==> src/rtl/rr_mux4.sv <==
// rr_mux4: four-channel round-robin merge onto one registered stream.
// Output beats carry the source index on {S2,S1} for a matching demux.
module rr_mux4 #(
  parameter int WIDTH = 1
) (
  input  logic             clk,
  input  logic             rst_n,
  input  logic [4*WIDTH-1:0] in_data,
  input  logic [3:0]       in_valid,
  output logic [3:0]       in_ready,
  output logic [WIDTH-1:0] Y,
  output logic             S1,
  output logic             S2,
  output logic             out_valid,
  input  logic             out_ready
);

  logic [1:0] last_grant;
  logic [1:0] gnt;
  logic [1:0] idx;
  logic       any;
  logic       can_load;
  logic       load;

  // Rotating search: first valid channel after the last winner.
  always_comb begin
    gnt = last_grant;
    any = 1'b0;
    idx = last_grant;
    for (int k = 1; k <= 4; k++) begin
      idx = last_grant + 2'(k);
      if (!any && in_valid[idx]) begin
        any = 1'b1;
        gnt = idx;
      end
    end
  end

  assign can_load = !out_valid || out_ready;
  assign load     = rst_n && can_load && any;

  // One-hot ready only for the winner, and only when the slot can take it.
  always_comb begin
    in_ready = 4'b0000;
    if (load) in_ready = 4'b0001 << gnt;
  end

  // Output slot: load replaces, consume empties, stall holds.
  always_ff @(posedge clk or negedge rst_n) begin
    if (!rst_n) begin
      out_valid  <= 1'b0;
      Y          <= '0;
      S1         <= 1'b0;
      S2         <= 1'b0;
      last_grant <= 2'd3;
    end else if (load) begin
      out_valid  <= 1'b1;
      Y          <= in_data[int'(gnt)*WIDTH +: WIDTH];
      S1         <= gnt[0];
      S2         <= gnt[1];
      last_grant <= gnt;
    end else if (out_ready) begin
      out_valid  <= 1'b0;
    end
  end

endmodule

==> config.mk <==
export PLATFORM = asap7
export DESIGN_NAME = rr_mux4
export DESIGN_NICKNAME = d
export VERILOG_FILES = /design/src/rtl/rr_mux4.sv
export SDC_FILE = /design/constraint.sdc
export NUM_CORES = 1
export LEC_CHECK = 0
export ABC_AREA = 1
export BUFFER_PORTS_ARGS = -buffer_cell BUFx2_ASAP7_75t_R
export CAP_MARGIN = 20
export CELL_PAD_IN_SITES_DETAIL_PLACEMENT = 1
export CELL_PAD_IN_SITES_GLOBAL_PLACEMENT = 1
export CORE_MARGIN = 2
export CORE_UTILIZATION = 40
export CORNER = TC
export DETAILED_ROUTE_END_ITERATION = 7
export PLACE_DENSITY = 0.76
export SYNTH_ARGS = -nofsm -noshare
export SYNTH_HDL_FRONTEND = slang
export SYNTH_SLANG_ARGS = --single-unit
==> constraint.sdc <==
# times in ps, capacitances in fF
create_clock -name clk -period 360 [get_ports clk]
set_input_delay 18 -clock clk [delete_from_list [all_inputs] [get_ports clk]]
set_output_delay 18 -clock clk [all_outputs]
set_load 2 [all_outputs]
Word-level counts from Yosys, hierarchy flattened

Index checks and enable logic that the tools add are counted.

Register bits after elaboration: 6
Input port bits: 11
Output and inout bits: 8
Word-level logic and storage cells: 44

$add $sub $neg: 3
Magnitude comparators: 4
Shift-type cells: 2
Multiplexer cells: 19
Reductions and logical operators: 11

Operators with widths:

| cell                | count |
|---|---|
| $lt 2x3->1 const B  | 4 |
| $mux 1              | 10 |
| $bmux 1 s2          | 4 |
| $mux 2              | 4 |
| $logic_and 1x1->1   | 5 |
| $add 2x2->2 const B | 2 |
| $logic_not 1->1     | 4 |
| $mux 4              | 1 |
| $shiftx 4x3->1      | 1 |
| $shl 1x2->4 const A | 1 |
| $add 2x1->2 const B | 1 |
| $reduce_bool 2->1   | 1 |
| $logic_or 1x1->1    | 1 |

Depth between registers and ports, before layout

Gate-level depths: netlist of the first run.

Word-level depth: 15
Gate-level depth with buffers: 11
Gate-level depth less buffers: 11

Least setup slack after synthesis of the first run

OpenSTA, ideal clock, no wires.

Path kind: register to register
Start point: register last_grant[0]
End point: register last_grant[0]
Setup time: 18.8 ps
Arrival time: 284.1 ps
Required time: 341.2 ps
Path slack: 57.1 ps
Stages on the path, launching flop included: 10
Buffers on the path: 1
Clock period less this slack: 302.9 ps
Cells stage by stage: DFFASRHQNx1 BUFx12f NAND2x1 NAND2x2 NAND2x2 OAI21x1 AOI21x1 NOR2x2 NAND2x2 OA21x2

Cells in the longest elaborated chain, start to end: 14
Elaborated cells on any way between the ends: 26
Those cells by class: add/sub (3); mux (16); reduce/logical (7)

RTL lines:

| element                      | line | RTL |
|---|---|---|
| start: declaration           | 18   | `logic [1:0] last_grant;` |
| start signal: assignment     | 61   | `last_grant <= gnt;` |
| $add 2x1->2                  | 31   | `idx = last_grant + 2'(k);` |
| $bmux 1 s2                   | 32   | `if (!any && in_valid[idx]) begin` |
| $mux 1 (not written as such) | 32   |  |
| $mux 1                       | 32   |  |
| $logic_not 1->1              | 32   |  |
| $logic_and 1x1->1            | 32   |  |
| $mux 1                       | 32   |  |
| $logic_not 1->1              | 32   |  |
| $logic_and 1x1->1            | 32   |  |
| $mux 1                       | 32   |  |
| $logic_not 1->1              | 32   |  |
| $logic_and 1x1->1            | 32   |  |
| $mux 1                       | 32   |  |
| $logic_and 1x1->1            | 40   | `assign load = rst_n && can_load && any;` |

Parallel ways exist; a longest one is shown, timed or not. The select of a mux whose other input is x is not followed.
A chain may end at the register's enable or synchronous reset.

Worst setup path in the final report of the first run

Start point: register last_grant[0]
End point: output port in_ready[3]

Cells in the longest elaborated chain, start to end: 15
Elaborated cells on any way between the ends: 28
Those cells by class: add/sub (3); shift (1); mux (17); reduce/logical (7)

RTL lines:

| element                                          | line   | RTL |
|---|---|---|
| $add 2x1->2                                      | 31     |  |
| $bmux 1 s2                                       | 32     |  |
| $mux 1 (not written as such)                     | 32     |  |
| $mux 1                                           | 32     |  |
| $logic_not 1->1                                  | 32     |  |
| $logic_and 1x1->1                                | 32     |  |
| $mux 1                                           | 32     |  |
| $logic_not 1->1                                  | 32     |  |
| $logic_and 1x1->1                                | 32     |  |
| $mux 1                                           | 32     |  |
| $logic_not 1->1                                  | 32     |  |
| $logic_and 1x1->1                                | 32     |  |
| $mux 2 or $mux 1 (tied branches)                 | 32     |  |
| $shl 1x2->4 or $logic_and 1x1->1 (tied branches) | 45, 40 |  |
| $mux 4 *                                         | 45     | `if (load) in_ready = 4'b0001 << gnt;` |
| end: declaration                                 | 10     | `output logic [3:0] in_ready,` |

Every way passes the cells marked *; elsewhere a longest branch is shown, timed or not. The select of a mux whose other input is x is not followed.

==> flow_summary.toml, run 1 <==
[setup_path]
worst-path-max-fanout = 6
r2r_start = "last_grant[0]"
critPathLaunchType = "flip-flop"
slowest_stage = "DFFASRHQNx1"
critPathBufInv = 4
cp_top_family = "buffers and inverters"
path_cells = "BUFx6f, BUFx6f, NAND2x2, NAND2x2, NOR2x1, OAI21x1, OAI21x1, INVx1, OAI21x1, AND3x2, BUFx2"
cpMostUsedCell = "OAI21x1"
critPathArrivalTime_ps = 331
r2r_setup_slack_ps = 36
critPathMaxStageDelay_ps = 64
path_class = "flip-flop to primary output"
end_kind = "primary output"
critPathRequiredTime_ps = 342
reg2reg_to = "Y"
r2r_cells = 13

[grt]
grt_max_degree = 14
grt_pass1_vias = 883
grt_pass1_wl_um = 404
grt_util_all_layers_pct = 3.56
overflow = 0

[placement]
place_inst = 157
placed_area_um2 = 14.0
gp_congestion = 0.483
dp_hpwl_um = 214
port_buffers = 18

[detailed_routing]
postRouteAntennaNets = 0
vias_per_cell = 5.30
wl_m4_um = 16
wirelength_m2_um = 102
first_pass_iters = 2
wl_um = 281
dr.first_iter.drc_count = 13
routed-wl-m3_um = 147
drc_errors = 0
wl_per_cell_um = 1.59
num_vias = 938

[yosys]
synth_cell_types = 20
ys.warnings.count = 1
synth_area_leaders = "DFFASRHQNx1, NAND2x2, AOI21x1, NAND2x1, OAI21x1"
syn_avg_cell_area_um2 = 0.121
synth_comb_area_leader = "simple AND/OR/NAND/NOR gates"
synth_top_area_share_pct = 19.4
synthCells = 97
synth_adder_area_share_pct = 0
syn_area_um2 = 11.7
synth_xor_area_share_pct = 1.37
synth_simple_gate_area_share_pct = 39.8
yosysTopAreaCell = "DFFASRHQNx1"
synth-seq-cells = 6
yosysSeqAreaShare_pct = 19.4
synth_compound_area_share_pct = 27.1

[die]
initial_core_util_pct = 42.7
io_pins = 19
row_count = 19
dieArea_um2 = 88.6
die_x_um = 9.41
core_area_um2 = 27.4
die_h_um = 9.41

[layout]
drive_gt1_share_pct = 49.6
stdcell_count = 177
stdcell_area_um2 = 15.9
synthToLayoutAreaGrowth_pct = 35.6
antennaDiodeCount = 0
num-nets-final = 152

[timing]
final_max_slew_viol_count = 0
fmax_mhz = 2860
skew_ps = 1.52
worstMarginPinSlew_ps = 53.5
setup_viol = 0
rsz0062_at_grt = "true"
period_needed_ps = 349
final.period_utilization_pct = 97.1
slew_headroom_pct = 83.3
hold_viol = 0

[clock_tree]
cts.clk_slew.worst_paths_ps = 13
cts_tree = "built"
cts_root_buf = "BUFx2"
clock_latency_ps = 36
cts.sinks = 6
numCtsBuffers = 3
htree_levels = 1
ctsLongestPathBuffers = 2

[worst_hold_path]
hold_class = "input pin to flip-flop"
min-delay-start = "out_ready"
min_to = "out_valid"
min_path_cells = 3

[run_status]
outcome = "completed"

[flow_run]
cap_violations = 0
==> metrics by stage <==
stage / hold slack (ps) / util, % / worst slack (ps) / TNS, ps
after floorplan: -8.67 / - / 57.1 / 0
after global placement: 17.0 / 51.2 / 39.2 / 0
after detailed placement: 17.1 / 51.2 / 35.2 / 0
after CTS: 9.01 / 53.5 / 0.226 / 0
after global routing: 8.90 / 57.9 / -3.01 / -4.88
final: 9.50 / 57.9 / 10.5 / 0
==> layout make-up <==
class | count | area (µm²)
fill | 225 | 11.5
multi-input combinational | 70 | 8.12
timing repair buffer | 37 | 3.05
sequential | 6 | 2.27
tap | 38 | 1.11
inverter | 17 | 0.860
tie | 6 | 0.262
clock buffer | 3 | 0.219
==> routing by layer <==
layer  global-route usage (%)  part of all wire [%]
M7                          0                     0
M6                          0                     0
M5                       1.44                   5.0
M4                       1.24                   5.7
M3                       7.45                    52
M2                       7.05                    36
==> synthesized netlist by cell type <==
cell         instances
OR2x2                1
INVx4                2
INVx1               14
AOI211x1             1
NAND3x1              4
TIEHIx1              1
AND3x2               2
NOR2x2               4
BUFx12f              1
DFFASRHQNx1          6
XOR2x2               1
AO21x1               2
BUFx6f               2
INVx2                1
NAND2x1             12
OA21x2               6
AOI21x1             11
NAND2x2              9
OAI21x1              8
NOR2x1               9
==> flip-flops by register name, indices dropped and copies added (netlist names) <==
signal      count
S1              1
S2              1
Y               1
last_grant      2
out_valid       1
==> worst max-delay path by stage <==
| stage | cells after the start | endpoint | from |
|---|---|---|---|
| 2_1_floorplan | 9 | last_grant[0] | last_grant[0] |
| 3_3_place_gp | 11 | in_ready[3] | last_grant[0] |
| 3_5_place_dp | 10 | in_ready[1] | last_grant[0] |
| 4_1_cts | 11 | in_ready[3] | last_grant[0] |
| 5_1_grt | 10 | in_ready[1] | last_grant[0] |
| 6_report | 11 | in_ready[3] | last_grant[0] |
==> worst register-to-register path, stage delays in order, from the launching register on <==
cell and delay, ps:
DFFASRHQNx1 64, BUFx3 25, BUFx2 24, BUFx3 21
NAND2x1 16, AOI21x1 17, OAI21x1 26, OAI21x1 19
INVx1 15, OAI21x1 16, BUFx3 23, AOI21x1 13
NOR2x1 16, AOI21x1 13
==> logic make-up after synthesis <==
| family | after synthesis |
|---|---|
| AOI/OAI and AO/OA | 28 |
| DFF | 6 |
| xor gates and xnor gates | 1 |
| buffers and inverters | 20 |
| and+or+nand+nor | 41 |
| other | 1 |
==> what timing repair did <==
| action | in CTS | in global routing |
|---|---|---|
| endpoints found under the setup margin | 4 | 4 |
| gates cloned | 0 | 1 |
| hold buffers | 2 | 0 |
| hold endpoints to repair | 6 | 0 |
| gates resized for setup | 0 | 5 |
| setup buffers | 3 | 11 |
| pin swaps | 3 | 10 |
==> cells in the final DEF, fill, tap and decap left out, types with 2 or more instances in the layout <==
cell,synthesis,routed
AND3x2,2,2
AO21x1,2,2
AOI21x1,11,11
BUFx2,0,24
BUFx3,0,14
BUFx6f,2,2
DFFASRHQNx1,6,6
INVx1,14,13
INVx2,1,2
INVx4,2,2
NAND2x1,12,10
NAND2x2,9,11
NAND3x1,4,4
NOR2x1,9,9
NOR2x2,4,4
OA21x2,6,6
OAI21x1,8,8
TIEHIx1,1,6
Power of run 1 is not shown: default switching activity piles up to over one toggle a cycle in this logic, so the estimate is an artifact.
==> run 2: changes to the inputs <==
CORE_ASPECT_RATIO = 0.6   (was default)
==> flow_summary.toml, run 2 (synthesized netlist as in run 1, its figures left out) <==
[layout]
regMostFlops = "last_grant"
largest_register_ff_count = 2
drive_gt1_share_pct = 51.1
layout_common_cells = "BUFx2, BUFx3, INVx1, NAND2x2, AOI21x1"
antennaDiodeCount = 0
synthToLayoutAreaGrowth_pct = 35.1
num-nets-final = 154
final_common_cell = "BUFx2"
stdcell_count = 169
stdcell_area_um2 = 15.8

[timing]
skew_ps = 1.63
fin_ws_ps = 9.49
setup_viol = 0
period_needed_ps = 351
hold_viol = 0
fin_setup_tns_ps = 0
worstMarginPinSlew_ps = 54.3
slew_headroom_pct = 83.0
final_max_slew_viol_count = 0
final.period_utilization_pct = 97.4
fmax_mhz = 2850

[detailed_routing]
routed-wl-m3_um = 137
first_pass_iters = 2
drc_errors = 0
wl_m4_um = 23
postRouteAntennaNets = 0
dr.first_iter.drc_count = 11
num_vias = 947
vias_per_cell = 5.60
wl_per_cell_um = 1.74
wl_um = 294
dr.max_layer_used = "M5"
wirelength_m2_um = 116

[setup_path]
path_cells = "BUFx6f, BUFx3, NOR2x2, NOR2x2, NAND2x2, OAI21x1, OAI21x1, INVx1, OAI21x1, AND3x2, BUFx2"
cp_top_family = "buffers and inverters"
cpMostUsedCell = "OAI21x1"
critPathLaunchType = "flip-flop"
critPathArrivalTime_ps = 333
critPathBufInv = 4
worst-path-max-fanout = 7
critPathLaunch = "last_grant[0]"
r2r_start = "last_grant[0]"
end_kind = "primary output"
slowest_stage = "DFFASRHQNx1"
critPathMaxStageDelay_ps = 59
path_class = "flip-flop to primary output"
critPathRequiredTime_ps = 342

[die]
row_count = 14
initial_core_util_pct = 44.9
die_h_um = 8.19
dieArea_um2 = 90.0
core_area_um2 = 26.1
die_x_um = 11.0
io_pins = 19

[flow_run]
cap_violations = 0

[clock_tree]
cts_root_buf = "BUFx2"
clock_latency_ps = 37
ctsLongestPathBuffers = 2
cts_tree = "built"
htree_levels = 1
numCtsBuffers = 3
cts.clk_slew.worst_paths_ps = 13
cts.sinks = 6

[worst_hold_path]
hold_class = "input pin to flip-flop"
min-delay-start = "out_ready"

[placement]
gp_congestion = 0.518
place_inst = 147
dp_hpwl_um = 224
pre_cts_slack_ps = 33.7
placed_area_um2 = 13.7
port_buffers = 18

[grt]
grt_max_degree = 14
grt_util_all_layers_pct = 3.81
overflow = 0
grt_pass1_wl_um = 449
grt_pass1_vias = 924

[run_status]
outcome = "completed"
-- run 2: metrics by stage --
step | hold slack, ps | util (%)
finish | 8.06 | 60.6
global route | 7.78 | 60.6
CTS | 10.1 | 55.0
detailed placement | 16.9 | 52.6
global placement | 16.9 | 52.6
floorplan | -8.67 | -
-- run 2: cell type report --
type | instances | area, µm²
clock buffers | 3 | 0.219
multi-input cells | 70 | 8.24
flip-flops and latches | 6 | 2.27
fillers | 220 | 10.3
inverters | 17 | 0.846
tie cells | 6 | 0.262
well taps | 28 | 0.816
repair buffers | 39 | 3.18
-- run 2: what timing repair did --
action / CTS / global route
hold endpoints to repair: 6 / 0
resized for setup: 0 / 4
setup buffers: 3 / 14
setup endpoints to repair: 4 / 4
hold buffers: 2 / 0
pin swaps: 3 / 8
-- run 2: per-layer routing --
| metal | up-vias | global-route usage, % |
|---|---|---|
| M7 | - | 0 |
| M6 | 0 | 0 |
| M5 | 0 | 1.48 |
| M4 | 16 | 1.36 |
| M3 | 41 | 7.03 |
| M2 | 503 | 8.68 |
| M1 | 387 | - |
-- run 2: worst paths after layout --
path	end	slack [ps]	depth (start not counted)
worst min-delay path	out_valid	8	3
worst min register to register	S1	73	2
min in group asynchronous	Y	9	3
worst max register to register	Y	35	13
max in group asynchronous	last_grant[1]	323	3
worst max-delay path	in_ready[3]	9	11
-- run 2: worst reg2reg max path, stage by stage, from the launching register on --
cell and delay [ps]:
DFFASRHQNx1 59, BUFx6f 26, BUFx3 26, BUFx3 22
NAND2x1 17, AOI21x1 19, OAI21x1 27, OAI21x1 19
INVx1 15, OAI21x1 16, BUFx3 23, AOI21x1 12
NOR2x1 14, AOI21x1 13
Power of run 2 is left out for the same reason.
